$ cat config.mk
export PLATFORM = ihp-sg13g2
export DESIGN_NAME = mem_port_arbiter_flat
export DESIGN_NICKNAME = d
export VERILOG_FILES = /design/src/rtl/mem_port_arbiter_pkg.sv /design/src/rtl/mem_port_arbiter_if.sv /design/src/rtl/mem_port_arbiter_grant.sv /design/src/rtl/mem_port_arbiter.sv /design/src/flat_wrapper.sv
export SDC_FILE = /design/constraint.sdc
export NUM_CORES = 1
export LEC_CHECK = 0
export ABC_CLOCK_PERIOD_IN_PS = 2050
export BUFFER_PORTS_ARGS = -buffer_cell sg13g2_buf_2
export CAP_MARGIN = 25
export CORE_AREA = 24 24 185 188
export DETAILED_ROUTE_END_ITERATION = 12
export DIE_AREA = 0 0 209 212
export SLEW_MARGIN = 25
export SYNTH_ARGS = -nofsm -noshare
export SYNTH_HDL_FRONTEND = slang
export SYNTH_SLANG_ARGS = --single-unit
$ cat constraint.sdc
create_clock -name clk -period 2.05 [get_ports clk]
set_input_delay 0.3075 -clock clk [delete_from_list [all_inputs] [get_ports clk]]
set_output_delay 0.3075 -clock clk [all_outputs]
set_load 0.03 [all_outputs]
$ cat src/rtl/mem_port_arbiter_pkg.sv
// mem_pkg: shared types, sizes and helpers for the memory port arbiter.
package mem_pkg;

  typedef enum logic [1:0] {
    BYTE = 2'd0,
    HALF = 2'd1,
    WORD = 2'd2
  } size_e;

  typedef enum logic [1:0] {
    NONE = 2'd0,
    IF   = 2'd1,
    LS   = 2'd2
  } owner_e;

  localparam int MEM_BYTES = 2048;

  // Byte 1 is live for HALF and WORD accesses, the upper half only for WORD.
  // Returned as {upper, byte1}.
  function automatic logic [1:0] size_to_enables(input size_e size);
    return {size == WORD, size != BYTE};
  endfunction

endpackage

$ cat src/rtl/mem_port_arbiter_if.sv
// mem_port_arbiter_if: requester handshakes, memory issue controls and
// response-stage controls of the shared memory port.
interface mem_port_arbiter_if;
  import mem_pkg::*;

  logic        if_req_valid;
  logic        if_req_ready;
  logic [31:0] if_req_addr;
  logic        ls_req_valid;
  logic        ls_req_ready;
  logic [31:0] ls_req_addr;
  logic        ls_req_we;
  logic [31:0] ls_req_wdata;
  size_e       ls_req_size;
  logic        ls_req_sext;
  logic        mem_clk_enable;
  logic [31:0] mem_addr;
  logic [31:0] mem_offset_addr;
  logic [31:0] mem_wdata;
  logic        mem_we;
  logic        mem_byte1_en;
  logic        mem_upper_en;
  logic        rsp_byte1_en;
  logic        rsp_upper_en;
  logic        rsp_sext;
  logic        if_rsp_valid;
  logic        ls_rsp_valid;
  logic        rsp_err;

  // Arbiter side
  modport slave (
    input  if_req_valid, if_req_addr,
    input  ls_req_valid, ls_req_addr, ls_req_we, ls_req_wdata, ls_req_size, ls_req_sext,
    output if_req_ready, ls_req_ready,
    output mem_clk_enable, mem_addr, mem_offset_addr, mem_wdata, mem_we,
    output mem_byte1_en, mem_upper_en,
    output rsp_byte1_en, rsp_upper_en, rsp_sext, if_rsp_valid, ls_rsp_valid, rsp_err
  );

  // Requester / memory side
  modport master (
    output if_req_valid, if_req_addr,
    output ls_req_valid, ls_req_addr, ls_req_we, ls_req_wdata, ls_req_size, ls_req_sext,
    input  if_req_ready, ls_req_ready,
    input  mem_clk_enable, mem_addr, mem_offset_addr, mem_wdata, mem_we,
    input  mem_byte1_en, mem_upper_en,
    input  rsp_byte1_en, rsp_upper_en, rsp_sext, if_rsp_valid, ls_rsp_valid, rsp_err
  );

endinterface

$ cat src/rtl/mem_port_arbiter_grant.sv
// mem_arb_grant: turns the two request valids into a one-hot grant.
// LS has priority; with MEM_ARB_FAIRNESS_EN defined, a saturating counter of
// LS grants taken while IF waits forces IF through once it hits STARVE_LIMIT.
module mem_arb_grant
  import mem_pkg::*;
#(
  parameter int STARVE_LIMIT = 4
) (
  input  logic clk,
  input  logic rst_n,
  input  logic ifValid_i,
  input  logic lsValid_i,
  output logic ifGnt_o,
  output logic lsGnt_o
);

  logic forceIf;

`ifdef MEM_ARB_FAIRNESS_EN
  logic [2:0] starveCnt_q;
  logic [2:0] starveCnt_d;

  assign forceIf = (starveCnt_q == 3'(STARVE_LIMIT));

  // Count LS grants that kept a waiting IF out; any IF grant or IF going idle restarts the count
  always_comb begin
    starveCnt_d = starveCnt_q;
    if (!ifValid_i || ifGnt_o) begin
      starveCnt_d = '0;
    end else if (lsGnt_o && (starveCnt_q != 3'd7)) begin
      starveCnt_d = starveCnt_q + 3'd1;
    end
  end

  // Starvation counter register
  always_ff @(posedge clk or negedge rst_n) begin
    if (!rst_n) begin
      starveCnt_q <= '0;
    end else begin
      starveCnt_q <= starveCnt_d;
    end
  end
`else
  logic unusedFairness;

  // Strict LS priority; clk and the limit are only tied off so they stay referenced
  assign forceIf        = 1'b0;
  assign unusedFairness = clk ^ (STARVE_LIMIT != 0);
`endif

  // Nothing is granted while reset is asserted, so all outputs read as zero
  assign lsGnt_o = rst_n & lsValid_i & ~(forceIf & ifValid_i);
  assign ifGnt_o = rst_n & ifValid_i & ~lsGnt_o;

endmodule

$ cat src/rtl/mem_port_arbiter.sv
// mem_port_arbiter: shares the single 2 KiB memory port between instruction
// fetch (IF) and load/store (LS). Issue controls are driven in the grant cycle,
// response controls are registered for the following cycle when read data lands.
// Optional fairness: define MEM_ARB_FAIRNESS_EN (see mem_arb_grant).
module mem_port_arbiter
  import mem_pkg::*;
#(
  parameter int ADDR_BITS    = $clog2(MEM_BYTES),
  parameter int STARVE_LIMIT = 4
) (
  input  logic              clk,
  input  logic              rst_n,
  mem_port_arbiter_if.slave bus
);

  logic        ifGnt;
  logic        lsGnt;
  logic        issue;

  logic [31:0] selAddr;
  logic [31:0] selWdata;
  size_e       selSize;
  logic        selWe;
  logic        selSext;
  logic [1:0]  selEn;
  logic        inRange;
  logic        respond;

  logic [31:0] addr_q,   addr_d;
  logic [31:0] offset_q, offset_d;
  logic [31:0] wdata_q,  wdata_d;
  logic        byte1_q,  byte1_d;
  logic        upper_q,  upper_d;

  owner_e      owner_q,    owner_d;
  logic        rspByte1_q, rspByte1_d;
  logic        rspUpper_q, rspUpper_d;
  logic        rspSext_q,  rspSext_d;
  logic        rspErr_q,   rspErr_d;

  mem_arb_grant #(
    .STARVE_LIMIT(STARVE_LIMIT)
  ) u_grant (
    .clk      (clk),
    .rst_n    (rst_n),
    .ifValid_i(bus.if_req_valid),
    .lsValid_i(bus.ls_req_valid),
    .ifGnt_o  (ifGnt),
    .lsGnt_o  (lsGnt)
  );

  assign issue            = ifGnt | lsGnt;
  assign bus.if_req_ready = ifGnt;
  assign bus.ls_req_ready = lsGnt;

  // Steer the winner onto the issue stage; IF is always a plain word read
  always_comb begin
    selAddr  = bus.if_req_addr;
    selWdata = '0;
    selSize  = WORD;
    selWe    = 1'b0;
    selSext  = 1'b0;
    if (lsGnt) begin
      selAddr  = bus.ls_req_addr;
      selWdata = bus.ls_req_wdata;
      selSize  = bus.ls_req_size;
      selWe    = bus.ls_req_we;
      selSext  = bus.ls_req_sext;
    end
    selEn   = size_to_enables(selSize);
    inRange = (selAddr[31:ADDR_BITS] == '0);
    // Reads always answer; stores only answer to report an out-of-range address
    respond = ifGnt | (lsGnt & (~selWe | ~inRange));
  end

  // Issue-stage values: follow the winner on a grant, otherwise hold the last issue
  always_comb begin
    addr_d   = addr_q;
    offset_d = offset_q;
    wdata_d  = wdata_q;
    byte1_d  = byte1_q;
    upper_d  = upper_q;
    if (issue) begin
      addr_d   = selAddr;
      offset_d = selAddr + 32'd4;
      wdata_d  = selWdata;
      byte1_d  = selEn[0];
      upper_d  = selEn[1];
    end
  end

  // Next response-stage owner and controls, zero when no response is due
  always_comb begin
    owner_d = NONE;
    if (ifGnt) begin
      owner_d = IF;
    end else if (respond) begin
      owner_d = LS;
    end
    rspByte1_d = respond & selEn[0];
    rspUpper_d = respond & selEn[1];
    rspSext_d  = respond & selSext;
    rspErr_d   = respond & ~inRange;
  end

  // Hold registers for the issue stage and the one-deep response pipeline
  always_ff @(posedge clk or negedge rst_n) begin
    if (!rst_n) begin
      addr_q     <= '0;
      offset_q   <= '0;
      wdata_q    <= '0;
      byte1_q    <= 1'b0;
      upper_q    <= 1'b0;
      owner_q    <= NONE;
      rspByte1_q <= 1'b0;
      rspUpper_q <= 1'b0;
      rspSext_q  <= 1'b0;
      rspErr_q   <= 1'b0;
    end else begin
      addr_q     <= addr_d;
      offset_q   <= offset_d;
      wdata_q    <= wdata_d;
      byte1_q    <= byte1_d;
      upper_q    <= upper_d;
      owner_q    <= owner_d;
      rspByte1_q <= rspByte1_d;
      rspUpper_q <= rspUpper_d;
      rspSext_q  <= rspSext_d;
      rspErr_q   <= rspErr_d;
    end
  end

  assign bus.mem_clk_enable  = issue;
  assign bus.mem_addr        = addr_d;
  assign bus.mem_offset_addr = offset_d;
  assign bus.mem_wdata       = wdata_d;
  assign bus.mem_we          = issue & selWe & inRange;
  assign bus.mem_byte1_en    = byte1_d;
  assign bus.mem_upper_en    = upper_d;

  assign bus.if_rsp_valid    = (owner_q == IF);
  assign bus.ls_rsp_valid    = (owner_q == LS);
  assign bus.rsp_byte1_en    = rspByte1_q;
  assign bus.rsp_upper_en    = rspUpper_q;
  assign bus.rsp_sext        = rspSext_q;
  assign bus.rsp_err         = rspErr_q;

endmodule

$ cat src/flat_wrapper.sv
// flat-port wrapper written by rule: the top's interface ports become plain ports
module mem_port_arbiter_flat import mem_pkg::*;
#(
  parameter int ADDR_BITS    = $clog2(MEM_BYTES),
  parameter int STARVE_LIMIT = 4
)
  (clk, rst_n, bus_if_req_valid, bus_if_req_addr, bus_ls_req_valid, bus_ls_req_addr, bus_ls_req_we, bus_ls_req_wdata, bus_ls_req_size, bus_ls_req_sext, bus_if_req_ready, bus_ls_req_ready, bus_mem_clk_enable, bus_mem_addr, bus_mem_offset_addr, bus_mem_wdata, bus_mem_we, bus_mem_byte1_en, bus_mem_upper_en, bus_rsp_byte1_en, bus_rsp_upper_en, bus_rsp_sext, bus_if_rsp_valid, bus_ls_rsp_valid, bus_rsp_err);
  mem_port_arbiter_if bus_i ();
  input  logic clk;
  input  logic rst_n;
  input wire logic [$bits(bus_i.if_req_valid)-1:0] bus_if_req_valid;
  input wire logic [$bits(bus_i.if_req_addr)-1:0] bus_if_req_addr;
  input wire logic [$bits(bus_i.ls_req_valid)-1:0] bus_ls_req_valid;
  input wire logic [$bits(bus_i.ls_req_addr)-1:0] bus_ls_req_addr;
  input wire logic [$bits(bus_i.ls_req_we)-1:0] bus_ls_req_we;
  input wire logic [$bits(bus_i.ls_req_wdata)-1:0] bus_ls_req_wdata;
  input wire logic [$bits(bus_i.ls_req_size)-1:0] bus_ls_req_size;
  input wire logic [$bits(bus_i.ls_req_sext)-1:0] bus_ls_req_sext;
  output wire logic [$bits(bus_i.if_req_ready)-1:0] bus_if_req_ready;
  output wire logic [$bits(bus_i.ls_req_ready)-1:0] bus_ls_req_ready;
  output wire logic [$bits(bus_i.mem_clk_enable)-1:0] bus_mem_clk_enable;
  output wire logic [$bits(bus_i.mem_addr)-1:0] bus_mem_addr;
  output wire logic [$bits(bus_i.mem_offset_addr)-1:0] bus_mem_offset_addr;
  output wire logic [$bits(bus_i.mem_wdata)-1:0] bus_mem_wdata;
  output wire logic [$bits(bus_i.mem_we)-1:0] bus_mem_we;
  output wire logic [$bits(bus_i.mem_byte1_en)-1:0] bus_mem_byte1_en;
  output wire logic [$bits(bus_i.mem_upper_en)-1:0] bus_mem_upper_en;
  output wire logic [$bits(bus_i.rsp_byte1_en)-1:0] bus_rsp_byte1_en;
  output wire logic [$bits(bus_i.rsp_upper_en)-1:0] bus_rsp_upper_en;
  output wire logic [$bits(bus_i.rsp_sext)-1:0] bus_rsp_sext;
  output wire logic [$bits(bus_i.if_rsp_valid)-1:0] bus_if_rsp_valid;
  output wire logic [$bits(bus_i.ls_rsp_valid)-1:0] bus_ls_rsp_valid;
  output wire logic [$bits(bus_i.rsp_err)-1:0] bus_rsp_err;
  assign bus_i.if_req_valid = bus_if_req_valid;
  assign bus_i.if_req_addr = bus_if_req_addr;
  assign bus_i.ls_req_valid = bus_ls_req_valid;
  assign bus_i.ls_req_addr = bus_ls_req_addr;
  assign bus_i.ls_req_we = bus_ls_req_we;
  assign bus_i.ls_req_wdata = bus_ls_req_wdata;
  assign bus_i.ls_req_size = bus_ls_req_size;
  assign bus_i.ls_req_sext = bus_ls_req_sext;
  assign bus_if_req_ready = bus_i.if_req_ready;
  assign bus_ls_req_ready = bus_i.ls_req_ready;
  assign bus_mem_clk_enable = bus_i.mem_clk_enable;
  assign bus_mem_addr = bus_i.mem_addr;
  assign bus_mem_offset_addr = bus_i.mem_offset_addr;
  assign bus_mem_wdata = bus_i.mem_wdata;
  assign bus_mem_we = bus_i.mem_we;
  assign bus_mem_byte1_en = bus_i.mem_byte1_en;
  assign bus_mem_upper_en = bus_i.mem_upper_en;
  assign bus_rsp_byte1_en = bus_i.rsp_byte1_en;
  assign bus_rsp_upper_en = bus_i.rsp_upper_en;
  assign bus_rsp_sext = bus_i.rsp_sext;
  assign bus_if_rsp_valid = bus_i.if_rsp_valid;
  assign bus_ls_rsp_valid = bus_i.ls_rsp_valid;
  assign bus_rsp_err = bus_i.rsp_err;
  mem_port_arbiter #(.ADDR_BITS(ADDR_BITS), .STARVE_LIMIT(STARVE_LIMIT)) u_core (.clk(clk), .rst_n(rst_n), .bus(bus_i));
endmodule
$ cat ihp-sg13g2_excerpts/config.mk
# Excerpt of ihp-sg13g2/config.mk
# The design's config.mk overrides what is set with ?=.
export DONT_USE_CELLS += \
sg13g2_lgcp_1 \
sg13g2_sighold \
sg13g2_slgcp_1 \
sg13g2_dfrbp_2
export MIN_ROUTING_LAYER    ?= Metal2
export MAX_ROUTING_LAYER    ?= Metal5
$ cat ihp-sg13g2_excerpts/tech.lef
# Excerpt of ihp-sg13g2/lef/sg13g2_tech.lef
LAYER Metal1
  TYPE ROUTING ;
  DIRECTION HORIZONTAL ;
  PITCH 0.42 ;
  WIDTH 0.16 ;
END Metal1
LAYER Metal2
  TYPE ROUTING ;
  DIRECTION VERTICAL ;
  PITCH 0.48 ;
  WIDTH 0.20 ;
END Metal2
LAYER Metal3
  TYPE ROUTING ;
  DIRECTION HORIZONTAL ;
  PITCH 0.42 ;
  WIDTH 0.20 ;
END Metal3
LAYER Metal4
  TYPE ROUTING ;
  DIRECTION VERTICAL ;
  PITCH 0.48 ;
  WIDTH 0.20 ;
END Metal4
LAYER Metal5
  TYPE ROUTING ;
  DIRECTION HORIZONTAL ;
  PITCH 0.42 ;
  WIDTH 0.20 ;
END Metal5
# Excerpt of ihp-sg13g2/lef/sg13g2_stdcell.lef
SITE CoreSite
  CLASS CORE ;
  SIZE 0.48 BY 3.78 ;
END CoreSite
$ cat ihp-sg13g2_excerpts/setRC.tcl
# Excerpt of ihp-sg13g2/setRC.tcl
# Resistance in kohm and capacitance in pF, per um of wire. Final timing uses extracted values instead.
set_layer_rc -layer Metal2 -resistance 2.53519E-03 -capacitance 1.69121E-04
set_layer_rc -layer Metal3 -resistance 1.54329E-03 -capacitance 1.82832E-04
set_layer_rc -layer Metal4 -resistance 6.31424E-04 -capacitance 1.66454E-04
set_layer_rc -layer Metal5 -resistance 6.84051E-04 -capacitance 8.57431E-05
set_wire_rc -signal -resistance 2.07259E-03 -capacitance 1.73072E-04
set_wire_rc -clock -resistance 2.48603E-03 -capacitance 1.44812E-04
$ cat ihp-sg13g2_excerpts/cells.lib
/* An excerpt, not the whole library; the values are those that the flow read. It holds, for a
   selection of cell families, the type with the most total area after synthesis (run 1). Some cells
   of the worst setup path after synthesis (run 1) are included. Some of that path's arcs have their
   delay table, in full. Further tables are examples, with their first few index points only.
   Everything else is left out. */
/* ihp-sg13g2/lib/sg13g2_stdcell_typ_1p20V_25C.lib */
library (sg13g2_stdcell_typ_1p20V_25C) {
  delay_model : table_lookup;
  capacitive_load_unit (1,pf);
  leakage_power_unit : "1pW";
  time_unit : "1ns";
  voltage_unit : "1V";
  input_threshold_pct_fall : 50;
  input_threshold_pct_rise : 50;
  nom_temperature : 25;
  nom_voltage : 1.2;
  output_threshold_pct_fall : 50;
  output_threshold_pct_rise : 50;
  slew_lower_threshold_pct_fall : 20;
  slew_lower_threshold_pct_rise : 20;
  slew_upper_threshold_pct_fall : 80;
  slew_upper_threshold_pct_rise : 80;
  operating_conditions (sg13g2_stdcell_typ_1p20V_25C) {
    process : 1;
    temperature : 25;
    voltage : 1.2;
  }
  power_lut_template (POWER_7x7ds1) {
    variable_1 : input_transition_time;
    variable_2 : total_output_net_capacitance;
  }
  lu_table_template (TIMING_DELAY_7x7ds1) {
    variable_1 : input_net_transition;
    variable_2 : total_output_net_capacitance;
  }
  power_lut_template (passive_POWER_7x1ds1) {
    variable_1 : input_transition_time;
  }
  cell (sg13g2_a22oi_1) {
    area : 10.8486;
    cell_leakage_power : 138.865;
    pin (Y) {
      direction : "output";
      function : "!((A1*A2)+(B1*B2))";
      max_capacitance : 0.3;
    }
    pin (A1) {
      direction : "input";
      capacitance : 0.00310361;
    }
    pin (A2) {
      direction : "input";
      capacitance : 0.00309569;
    }
    pin (B1) {
      direction : "input";
      capacitance : 0.00303787;
    }
    pin (B2) {
      direction : "input";
      capacitance : 0.00301539;
    }
  }
  cell (sg13g2_buf_8) {
    area : 23.5872;
    pin (X) {
      direction : "output";
      function : "A";
      max_capacitance : 2.4;
      timing () {
        related_pin : "A";
        timing_sense : positive_unate;
        timing_type : combinational;
        cell_fall (TIMING_DELAY_7x7ds1) {
          index_1 ("0.0186, 0.0966, 0.174, 0.3294, 0.6408, 1.263, 2.5074");
          index_2 ("0.001, 0.1872, 0.312, 0.5184, 0.864, 1.44, 2.4");
          values ( \
            "0.0630408, 0.128584, 0.164302, 0.222447, 0.319423, 0.480942, 0.749679", \
            "0.100198, 0.166951, 0.202729, 0.260967, 0.357986, 0.519298, 0.787991", \
            "0.124937, 0.193854, 0.229647, 0.287936, 0.384826, 0.546217, 0.814808", \
            "0.160674, 0.234479, 0.270332, 0.328381, 0.425315, 0.58644, 0.855168", \
            "0.209615, 0.292884, 0.329405, 0.386781, 0.483137, 0.643491, 0.912004", \
            "0.270826, 0.368124, 0.405768, 0.465241, 0.5607, 0.720198, 0.98756", \
            "0.347584, 0.465706, 0.509064, 0.569767, 0.666411, 0.82741, 1.09411" \
          );
        }
      }
    }
    pin (A) {
      direction : "input";
      capacitance : 0.00856578;
    }
  }
  cell (sg13g2_dfrbpq_1) {
    area : 48.9888;
    cell_leakage_power : 510.516;
    pin (Q) {
      direction : "output";
      function : "IQ";
      max_capacitance : 0.3;
    }
    pin (CLK) {
      direction : "input";
      capacitance : 0.00276968;
      internal_power () {
        rise_power (passive_POWER_7x1ds1) {
          index_1 ("0.0186, 0.0966, 0.174");
          values ( \
            "0.0110468, 0.0106605, 0.0106869" \
          );
        }
      }
    }
    pin (D) {
      direction : "input";
      capacitance : 0.00141962;
    }
    pin (RESET_B) {
      direction : "input";
      capacitance : 0.00508666;
    }
    ff (IQ,IQN) {
      clear : "RESET_B'";
      clocked_on : "CLK";
      next_state : "D";
    }
  }
  cell (sg13g2_mux2_1) {
    area : 18.144;
    cell_leakage_power : 246.339;
    pin (X) {
      direction : "output";
      function : "(!S*A0)+(S*A1)";
      max_capacitance : 0.3;
      internal_power () {
        related_pin : "S";
        rise_power (POWER_7x7ds1) {
          index_1 ("0.0186, 0.0966");
          index_2 ("0.001, 0.0234, 0.039");
          values ( \
            "0.00907677, 0.00945737, 0.00948487", \
            "0.00898543, 0.00934673, 0.00940513" \
          );
        }
      }
    }
    pin (A0) {
      direction : "input";
      capacitance : 0.00278055;
    }
    pin (A1) {
      direction : "input";
      capacitance : 0.00288461;
    }
    pin (S) {
      direction : "input";
      capacitance : 0.00505031;
    }
  }
  cell (sg13g2_nand2_1) {
    area : 7.2576;
    cell_leakage_power : 81.2456;
    pin (Y) {
      direction : "output";
      function : "!(A*B)";
      max_capacitance : 0.3;
    }
    pin (A) {
      direction : "input";
      capacitance : 0.00288593;
    }
    pin (B) {
      direction : "input";
      capacitance : 0.00297812;
    }
  }
  cell (sg13g2_o21ai_1) {
    area : 9.072;
    pin (Y) {
      direction : "output";
      function : "!((A1+A2)*B1)";
      max_capacitance : 0.3;
      timing () {
        related_pin : "A1";
        timing_sense : negative_unate;
        timing_type : combinational;
        cell_rise (TIMING_DELAY_7x7ds1) {
          index_1 ("0.0186, 0.0966, 0.174, 0.3294, 0.6408, 1.263, 2.5074");
          index_2 ("0.001, 0.0234, 0.039, 0.0648, 0.108, 0.18, 0.3");
          values ( \
            "0.0668415, 0.223627, 0.330984, 0.508018, 0.804765, 1.29807, 2.12143", \
            "0.0953483, 0.256032, 0.363672, 0.540956, 0.837477, 1.33134, 2.15476", \
            "0.113884, 0.283765, 0.391799, 0.569293, 0.86581, 1.36012, 2.18272", \
            "0.14018, 0.334521, 0.447091, 0.626565, 0.923634, 1.41808, 2.24234", \
            "0.177062, 0.419033, 0.545726, 0.737104, 1.04045, 1.5361, 2.35958", \
            "0.230108, 0.545586, 0.69841, 0.92049, 1.25197, 1.76604, 2.59242", \
            "0.311662, 0.729801, 0.929623, 1.20332, 1.59581, 2.17108, 3.04503" \
          );
        }
      }
    }
    pin (A1) {
      direction : "input";
      capacitance : 0.00337155;
    }
    pin (A2) {
      direction : "input";
      capacitance : 0.0033406;
    }
    pin (B1) {
      direction : "input";
      capacitance : 0.00320963;
    }
  }
}
# Use of the excerpt's cells after synthesis (run 1)
[synth_cells_by_type] cell_type="dfrbpq_1" n=104 area_um2=5094.8
[synth_cells_by_type] cell_type="mux2_1" n=43 area_um2=780.2
[synth_cells_by_type] cell_type="a22oi_1" n=37 area_um2=401.4
[synth_cells_by_type] cell_type="nand2_1" n=50 area_um2=362.9
[synth_cells_by_type] cell_type="o21ai_1" n=36 area_um2=326.6
[synth_cells_by_type] cell_type="buf_8" n=4 area_um2=94.3
[synth_cells_by_type] cell_type="other types (23)" n=256 area_um2=2405.9
[synth_cells_by_type] cell_type="all cells" n=530 area_um2=9466.1

# Cell delays on the worst setup path before layout (run 1)
# OpenSTA, ideal clock, no wires.
[synth_path_start] path_kind="in2out" input_arrival_ns=0.3075
[synth_path_arcs] cell_type="buf_8" arc="A -> X" edges="fall -> fall" input_transition_ns=0.0000 fanout=6 load_cap_pF=0.0192 cell_delay_ns=0.0605 t_out_ns=0.3680
[synth_path_arcs] cell_type="nand2_2" arc="B -> Y" edges="fall -> rise" input_transition_ns=0.0222 fanout=7 load_cap_pF=0.0310 cell_delay_ns=0.0693 t_out_ns=0.4373
[synth_path_arcs] cell_type="inv_4" arc="A -> Y" edges="rise -> fall" input_transition_ns=0.0758 fanout=4 load_cap_pF=0.0200 cell_delay_ns=0.0437 t_out_ns=0.4810
[synth_path_arcs] cell_type="buf_8" arc="A -> X" edges="fall -> fall" input_transition_ns=0.0309 fanout=10 load_cap_pF=0.0448 cell_delay_ns=0.0844 t_out_ns=0.5654
[synth_path_arcs] cell_type="buf_8" arc="A -> X" edges="fall -> fall" input_transition_ns=0.0326 fanout=10 load_cap_pF=0.0366 cell_delay_ns=0.0823 t_out_ns=0.6477
[synth_path_arcs] cell_type="o21ai_1" arc="A1 -> Y" edges="fall -> rise" input_transition_ns=0.0296 fanout=3 load_cap_pF=0.0085 cell_delay_ns=0.1236 t_out_ns=0.7713
[synth_path_arcs] cell_type="nand3_1" arc="B -> Y" edges="rise -> fall" input_transition_ns=0.1202 fanout=2 load_cap_pF=0.0080 cell_delay_ns=0.1307 t_out_ns=0.9020
[synth_path_arcs] cell_type="buf_2" arc="A -> X" edges="fall -> fall" input_transition_ns=0.0989 fanout=10 load_cap_pF=0.0292 cell_delay_ns=0.1368 t_out_ns=1.0388
[synth_path_arcs] cell_type="nor4_1" arc="C -> Y" edges="fall -> rise" input_transition_ns=0.0582 fanout=1 load_cap_pF=0.0056 cell_delay_ns=0.1654 t_out_ns=1.2042
[synth_path_arcs] cell_type="xnor2_1" arc="A -> Y" edges="rise -> fall" input_transition_ns=0.1741 fanout=1 load_cap_pF=0.0032 cell_delay_ns=0.1072 t_out_ns=1.3114
[synth_path_arcs] cell_type="o21ai_1" arc="A2 -> Y" edges="fall -> rise" input_transition_ns=0.0544 fanout=2 load_cap_pF=0.0314 cell_delay_ns=0.2879 t_out_ns=1.5993
[synth_capture] arrival_ns=1.5993 required_ns=1.7425 path_slack_ns=0.1432

==> out/metrics.yaml, run 1 <==
port_buffers: 211
die_area_sq_um: 44300
rows: 42
drc_errors: 0
initial_core_util_pct: 37.1
htreeDepth: 4
synth_top_area_share_pct: 53.8
die_y_um: 212
grt_pass1_vias: 5386
antenna_found_initial: 0
postRouteAntennaNets: 0
run_status: "finished, violations left"
pin_count: 212
clock_sinks: 104
multi_input_area_sq_um: 3790
hp-class: "primary input to register"
drv_fanout: 1
share_comb_of_total_power_pct: 17.9
area_growth_pct: 38.9
synth.area.top_cells: "dfrbpq_1, mux2_1, a22oi_1"
yosysSeqAreaShare_pct: 53.8
cts_made_buffers: 17
crit_fanout: 8
clk_pin_slew_ns: 0.03
p_switching_mw: 1.31
regArea_sq_um: 5090
seqPwrFrac_pct: 51.7
yosysTopAreaCell: "dfrbpq_1"
layout_common_cells: "buf_2, dfrbpq_1, buf_1"
p_leak_nw: 862
max_freq_mhz: 497
utilization_pct: 51.5
slew_headroom_pct: 87.3
synth_cell_types: 29
die_w_um: 209
drt_iter0_drc: 196
routabilityCongestion: 0.608
first_pass_iters: 4
post-dp-hpwl_um: 23900
layout_commonest_cell: "buf_2"
max_cap_viol_count: 0
synth_cells: 530
clock_skew_ns: 0
insertion_delay_ns: 0.31
clkPwrFrac_pct: 30.4
r2r_start: "u_core.offset_q[22]"
end_kind: "register"
synth_fp_nets: 634
via_per_inst: 6.07
total_power_mw: 5.93
syn_avg_cell_area_sq_um: 17.9
netlist_area_sq_um: 9470
finalMaxSlewViolations: 0
startpoint_type: "primary input"
gr-total-overflow: 0
n_fill_cell: 1482
routed_wirelength_um: 28800
hp-start: "bus_ls_req_sext"
p_int_mw: 4.61
cts_hold_buffers: 0
wl_per_cell_um: 33.6
synth-seq-cells: 104
fin_crit_ns: 2.01
cts_tree: "done"
rsz0062_at_grt: "yes"
pwr_density_cell_nw_per_um2: 451
hold_viol_final: 0
yosysWarnings: 1
cp.arrival_ns: 2.21
max_slew.worst_pin.slew_ns: 0.319
core_area_sq_um: 25500
drive_above_1_share_pct: 31.7
antenna-diode-count: 0
path_class: "primary input to register"
finalSetupViolCount: 0
worstPathRequired_ns: 2.25
vdd_ir_drop_max_uv: 5350
grt_util_all_layers_pct: 8.41
n_tap_cell: 0
num_vias: 5201
cts_max_path_buffers: 2
failed_checks: "max-fanout violations"
grt_max_degree: 17
cts_root_buf: "buf_8"
crit_start: "rst_n"
switching_share_pct: 22.2
period_share_pct: 98.2
fin_nets: 955
grt_first_pass_wirelength_um: 41500
[logic make-up (layout without fill, tap and decap cells)]
| logic type | Yosys count | in the layout | synth area share [%] |
|---|---|---|---|
| flip-flops | 104 | 104 | 53.8 |
| AND/OR/NAND/NOR | 167 | 167 | 16.0 |
| XOR/XNOR | 20 | 20 | 3.07 |
| buffers and inverters | 84 | 411 | 6.56 |
| multiplexers | 43 | 43 | 8.24 |
| AO/OA/AOI/OAI | 112 | 112 | 12.3 |
[sequential cells by signal (all words and copies together), names as in the netlist]
| register | count |
|---|---|
| u_core.wdata_q | 32 |
| u_core.bus.rsp_upper_en | 1 |
| u_core.offset_q | 32 |
| u_core.byte1_q | 1 |
| u_core.addr_q | 32 |
| u_core.owner_q | 2 |
| u_core.upper_q | 1 |
| u_core.bus.rsp_sext | 1 |
| u_core.bus.rsp_byte1_en | 1 |
| u_core.bus.rsp_err | 1 |
[timing repair]
item | CTS | global route
gates resized for setup | 9 | 24
endpoints found under the setup margin | 9 | 20
pin swaps | 4 | 17
setup buffers | 2 | 27
[metrics by stage]
stage	setup TNS, ns	std cells	worst slack [ns]	instance area (sq um)	hold WS [ns]
after floorplan	0	530	0.143	9470	0.375
after detailed placement	-0.272	803	-0.0427	11900	0.283
final	0	857	0.0374	13200	0.148
after global routing	-0.203	857	-0.0548	13200	0.106
after CTS	0	830	0.00885	12800	0.145
after global placement	-0.0491	803	-0.0370	11900	0.282
[area by class of cell]
type                    count  area share, %
repair buffers            338           24.4
flip-flops and latches    104           38.7
clock inverters             8          0.331
clock buffers              17           5.70
multi-input cells         342           28.8
inverters                  48           2.03
[routing by layer]
layer   wire, um  vias up  global-route usage (%)
Metal1         -     2597                       -
Metal2     14100     2461                    19.5
Metal3     13800      143                    14.5
Metal4       869        0                   0.177
Metal5         0        -                       0
[worst paths after layout]
kind | to | slack, ns | depth (start not counted)
max | u_core.offset_q[22] | 0.04 | 20
max in group asynchronous | u_core.wdata_q[4] | 0.78 | 7
min in group asynchronous | u_core.offset_q[17] | 0.34 | 3
min reg2reg | u_core.offset_q[12] | 0.29 | 2
max reg2reg | u_core.offset_q[22] | 0.78 | 12
min | u_core.bus.rsp_sext | 0.15 | 2
[power by group through the flow]
| stage | logic (mW) | registers, mW | clock network [mW] |
|---|---|---|---|
| 6_report | 1.06 | 3.07 | 1.80 |
| 5_1_grt | 1.14 | 3.08 | 1.91 |
| 4_1_cts | 1.03 | 3.07 | 1.83 |
| 3_5_place_dp | 1.02 | 3.09 | 0 |
| 3_3_place_gp | 1.00 | 3.08 | 0 |
| 2_1_floorplan | 0.559 | 3.08 | 0 |
[critical path: stages]
cell and delay [ns]:
buf_16 0.05, buf_8 0.07, buf_2 0.09, nand4_1 0.13, o21ai_1 0.09, buf_1 0.13
nand4_1 0.19, buf_1 0.14, a221oi_1 0.16, nand3_1 0.15, buf_1 0.10, buf_1 0.06
buf_1 0.06, buf_1 0.07, buf_1 0.06, buf_1 0.06, buf_1 0.07, buf_1 0.07
buf_1 0.07, buf_1 0.06
[cell usage after synthesis]
library cell	n
buf_2	11
o21ai_1	36
buf_4	1
inv_1	47
nor3_2	1
or3_1	3
xnor2_1	15
a21oi_1	19
nor2b_1	5
nand4_1	23
buf_1	20
a221oi_1	5
buf_8	4
nand2_1	50
nor3_1	5
a22oi_1	37
nor4_1	16
inv_4	1
nand2b_1	6
nor2_1	19
and2_1	14
and3_1	4
nand3_1	16
a21o_1	15
nand2_2	1
or4_1	4
xor2_1	5
mux2_1	43
dfrbpq_1	104
No activity file was read; power rests on OpenSTA's default activity.
==> inputs of run 2 (changes only) <==
Settings changed: ABC_CLOCK_PERIOD_IN_PS 2050 to 1900, CORE_AREA 24 24 185 188 to 24 24 171 174, DIE_AREA 0 0 209 212 to 0 0 195 198, PLACE_DENSITY set to 0.73.
Clock period 2.05 ns to 1.9 ns, I/O delays scaled along.
==> run 2 against run 1 <==
Effect of this change: sequential share of layout area fell by 1.3 points; clock power rose by 8%; largest cell class unchanged; the run still ends with max-fanout violations unresolved; hold slack improved by 0.0086 ns; register-to-register slack improved by 0.11 ns.
==> out/metrics.yaml, run 2 (same netlist as run 1, synthesis figures left out) <==
run_status: "finished, violations left"
failed_checks: "max-fanout violations"
min_path_cells: 2
pwr_density_cell_nw_per_um2: 473
pin_count: 212
cts_max_path_buffers: 2
grt_max_degree: 17
max_slew.worst_pin.slew_ns: 0.306
die_area_sq_um: 38600
r2r_start: "u_core.offset_q[20]"
final_cells: 878
cts_made_buffers: 17
crit_fanout: 6
port_buffers: 211
worstPathRequired_ns: 1.62
routabilityCongestion: 0.613
num_vias: 5274
n_tap_cell: 0
vdd_ir_drop_max_uv: 14100
p_leak_nw: 610
via_per_inst: 6.01
antenna-diode-count: 0
core_area_sq_um: 21700
clk_pin_slew_ns: 0.03
dp.cells: 828
regToRegSetupSlack_ns: 0.89
fin_crit_ns: 1.87
area_growth_pct: 43.7
grt_pass1_vias: 5487
grt_util_all_layers_pct: 9.25
clock_sinks: 104
crit_chain: "buf_16, nand2_2, inv_4, buf_16, o21ai_1, nand3_1, buf_4, buf_8, nor3_2, buf_1, xnor2_1, o21ai_1, buf_2"
drt_iter0_drc: 314
gr-total-overflow: 0
die_y_um: 198
cts_root_buf: "buf_8"
end_kind: "output pin"
clock_skew_ns: 0
max_freq_mhz: 536
layout_common_cells: "buf_2, dfrbpq_1, buf_1"
postRouteAntennaNets: 0
rows: 39
timing.rr.end: "u_core.offset_q[20]"
r2r_cells: 11
die_w_um: 195
n_fill_cell: 1097
htreeDepth: 4
path_delay_family: "buffers and inverters"
first_pass_iters: 6
routed_wirelength_um: 27800
rsz0062_at_grt: "yes"
post-dp-hpwl_um: 22900
cts_tree: "done"
drc_errors: 0
fin_nets: 976
slew_headroom_pct: 87.8
total_power_mw: 6.43
wl_per_cell_um: 31.6
grt_first_pass_wirelength_um: 39900
antenna_found_initial: 0
cp_slowest_cell: "buf_2"
min_to: "u_core.bus.rsp_sext"
finalMaxSlewViolations: 0
cp.arrival_ns: 1.58
reg_top3: "u_core.addr_q: 32 flops, u_core.offset_q: 32 flops, u_core.wdata_q: 32 flops"
drv_fanout: 1
finalSetupViolCount: 0
hp-class: "primary input to register"
insertion_delay_ns: 0.29
regArea_sq_um: 5090
max_cap_viol_count: 0
hp-start: "bus_ls_req_sext"
period_share_pct: 98.2
hold_viol_final: 0
multi_input_area_sq_um: 3850
path_class: "primary input to output pin"
initial_core_util_pct: 43.7
cp_num_buf_inv: 7
layout_commonest_cell: "buf_2"
slowest_delay_ns: 0.15
drive_above_1_share_pct: 34.1
cts_hold_buffers: 0
startpoint_type: "primary input"
## run 2: worst register-to-register path: stages, from the launching register on
cell and delay (ns):
dfrbpq_1 0.18, nand2_1 0.05, o21ai_1 0.06, buf_1 0.10, buf_1 0.06, buf_1 0.06, buf_2 0.06, buf_2 0.07
buf_2 0.07, buf_2 0.06, buf_2 0.06, buf_2 0.06
## run 2: area by class of cell
| cell class | instances | area share [%] |
|---|---|---|
| sequential | 104 | 37.4 |
| timing repair buffer | 359 | 26.4 |
| multi-input combinational | 342 | 28.3 |
| clock buffer | 17 | 5.51 |
| clock inverter | 8 | 0.320 |
| inverter | 48 | 1.96 |
## run 2: stage by stage
stage	setup slack, ns	hold slack (ns)	TNS (ns)	util [%]	instance area [sq um]
2_1_floorplan	0.0382	0.372	0	-	9470
4_1_cts	0.000567	0.138	0	60.4	13100
5_1_grt	-0.0841	0.126	-1.03	62.8	13600
3_5_place_dp	-0.0917	0.285	-0.415	56.2	12200
3_3_place_gp	-0.0540	0.283	-0.181	56.2	12200
6_report	0.0344	0.157	0	62.8	13600
## run 2: worst max-delay path by stage
stage,from,endpoint,cells past startpoint
final,rst_n,bus_mem_offset_addr[14],13
after global routing,rst_n,bus_mem_offset_addr[20],13
after CTS,bus_ls_req_valid,bus_mem_offset_addr[24],11
after detailed placement,rst_n,bus_mem_offset_addr[20],12
after global placement,rst_n,bus_mem_offset_addr[20],12
after floorplan,bus_ls_req_valid,bus_mem_offset_addr[20],11
## run 2: report_power, final
part	internal [mW]	switching, mW
clock	1.27	0.665
sequential	3.26	0.0493
combinational	0.479	0.706
total	5.01	1.42
## run 2: repair_timing
item,CTS,global route
pin swaps,7,34
setup buffers,12,15
resized for setup,6,56
setup endpoints to repair,21,32
## run 2: metal layers
layer   GRT usage (%)  up-vias  routed length [um]
Metal2           21.1     2469               13100
Metal4         0.0922        4                1050
Metal5              0        -                  24
Metal3           16.4      170               13600
Metal1              -     2631                   -
==> inputs of run 3 (changes only) <==
Settings changed: CELL_PAD_IN_SITES_DETAIL_PLACEMENT set to 0, CELL_PAD_IN_SITES_GLOBAL_PLACEMENT set to 2, CORE_AREA 24 24 171 174 to 24 24 197 200, DIE_AREA 0 0 195 198 to 0 0 221 224, PLACE_DENSITY 0.73 to unset, PLACE_DENSITY_LB_ADDON set to 0.1.
==> run 3 against run 2 <==
Effect of this change: the run ends with max-fanout violations, negative setup slack unresolved; utilization fell by 16 points; first-iteration DRC count fell by 23%; sequential power barely moved; hold slack got worse by 0.022 ns; routed wire length rose by 6.1%; critical path depth rose by 1; clock power barely moved; clock skew did not move; register-to-register slack improved by 0.06 ns.
==> out/metrics.yaml, run 3 (same netlist as run 1, synthesis figures left out) <==
max_slew.worst_pin.slew_ns: 0.260
hp-start: "bus_ls_req_sext"
r2r_start: "u_core.offset_q[20]"
utilization_pct: 46.9
area_growth_pct: 45.7
layout_common_cells: "buf_2, buf_1, dfrbpq_1"
gr-total-overflow: 0
drive_above_1_share_pct: 33.1
layout_commonest_cell: "buf_2"
design_area_sq_um: 13800
die_w_um: 221
max_freq_mhz: 526
drv_fanout: 1
post-dp-hpwl_um: 24400
total_power_mw: 6.47
vdd_ir_drop_max_uv: 8290
grt_first_pass_wirelength_um: 42700
regToRegSetupSlack_ns: 0.95
reg_top3: "u_core.addr_q: 32 flops, u_core.offset_q: 32 flops, u_core.wdata_q: 32 flops"
crit_start: "bus_ls_req_valid"
die_area_sq_um: 49500
p_leak_nw: 1060
dp.cells: 846
max_cap_viol_count: 0
grt_util_all_layers_pct: 7.86
via_per_inst: 5.69
cp.arrival_ns: 1.62
cts_made_buffers: 17
path_class: "primary input to output pin"
rows: 45
final_cells: 913
insertion_delay_ns: 0.30
cts_max_path_buffers: 2
antenna_found_initial: 0
wl_per_cell_um: 32.3
holdWs_ns: 0.135
n_fill_cell: 1811
dp_slack_ns: -0.223
routed_wirelength_um: 29500
clock_skew_ns: 0
cts_tree: "done"
die_y_um: 224
fin_nets: 1011
multi_input_area_sq_um: 3870
setup_slack_ns: -0.000457
htreeDepth: 4
grt_pass1_vias: 5735
run_status: "finished, violations left"
core_area_sq_um: 29400
cts_root_buf: "buf_8"
placed_area_sq_um: 12300
slew_headroom_pct: 89.6
worstPathRequired_ns: 1.62
period_share_pct: 100
n_tap_cell: 0
initial_core_util_pct: 32.2
clock_sinks: 104
port_buffers: 211
pin_count: 212
pwr_density_cell_nw_per_um2: 469
num_vias: 5195
startpoint_type: "primary input"
end_kind: "output pin"
clk_pin_slew_ns: 0.03
antenna-diode-count: 0
regArea_sq_um: 5090
fin_crit_ns: 1.90
rsz0062_at_grt: "yes"
grt_max_degree: 17
postRouteAntennaNets: 0
first_pass_iters: 4
crit_fanout: 6
drt_iter0_drc: 242
finalSetupViolCount: 1
fin_tns_setup_ns: -0.000457
routabilityCongestion: 0.593
drc_errors: 0
hp-class: "primary input to register"
failed_checks: "max-fanout violations, negative setup slack"
hold_viol_final: 0
finalMaxSlewViolations: 0
[run 3: worst paths after layout]
path                                                 to  cells after the start
worst min-delay path                u_core.bus.rsp_sext                      2
max in group asynchronous             u_core.wdata_q[8]                      7
worst max-delay path            bus_mem_offset_addr[14]                     14
min in group asynchronous             u_core.addr_q[10]                      2
worst max register to register      u_core.offset_q[20]                     10
worst min register to register        u_core.addr_q[11]                      2
[run 3: final cells by class]
class,count,share of cell area (%)
multi-input cells,342,28.1
inverters,48,1.93
repair buffers,394,27.3
clock buffers,17,5.43
clock inverters,8,0.316
flip-flops and latches,104,36.9
[run 3: where the power goes]
part	internal, mW	total [mW]	switching (mW)
clock	1.27	1.96	0.682
combinational	0.495	1.21	0.711
sequential	3.26	3.31	0.0464
total	5.03	6.47	1.44
[run 3: per-layer routing]
metal	share of wire, %	track usage [%]	routed length (um)	vias up
Metal1	-	-	-	2700
Metal2	50	17.5	14600	2446
Metal3	49	14.1	14600	49
Metal4	1.1	0.0786	331	0
Metal5	0	0	0	-
[run 3: critical path, stage by stage]
cell and delay (ns):
buf_16 0.06, nand2_2 0.05, inv_4 0.05, buf_8 0.09, mux2_2 0.16, nand3_1 0.10, buf_4 0.12, buf_8 0.09
nor3_2 0.09, buf_1 0.09, xnor2_1 0.10, o21ai_1 0.13, buf_1 0.11, buf_8 0.08
[run 3: what timing repair did]
| item | CTS | global route |
|---|---|---|
| endpoints found under the setup margin | 49 | 60 |
| endpoints found under the hold margin | 0 | 0 |
| hold buffers | 0 | 0 |
| cloned | 0 | 0 |
| setup buffers | 26 | 23 |
| resized for setup | 20 | 47 |
| pin swaps | 15 | 31 |
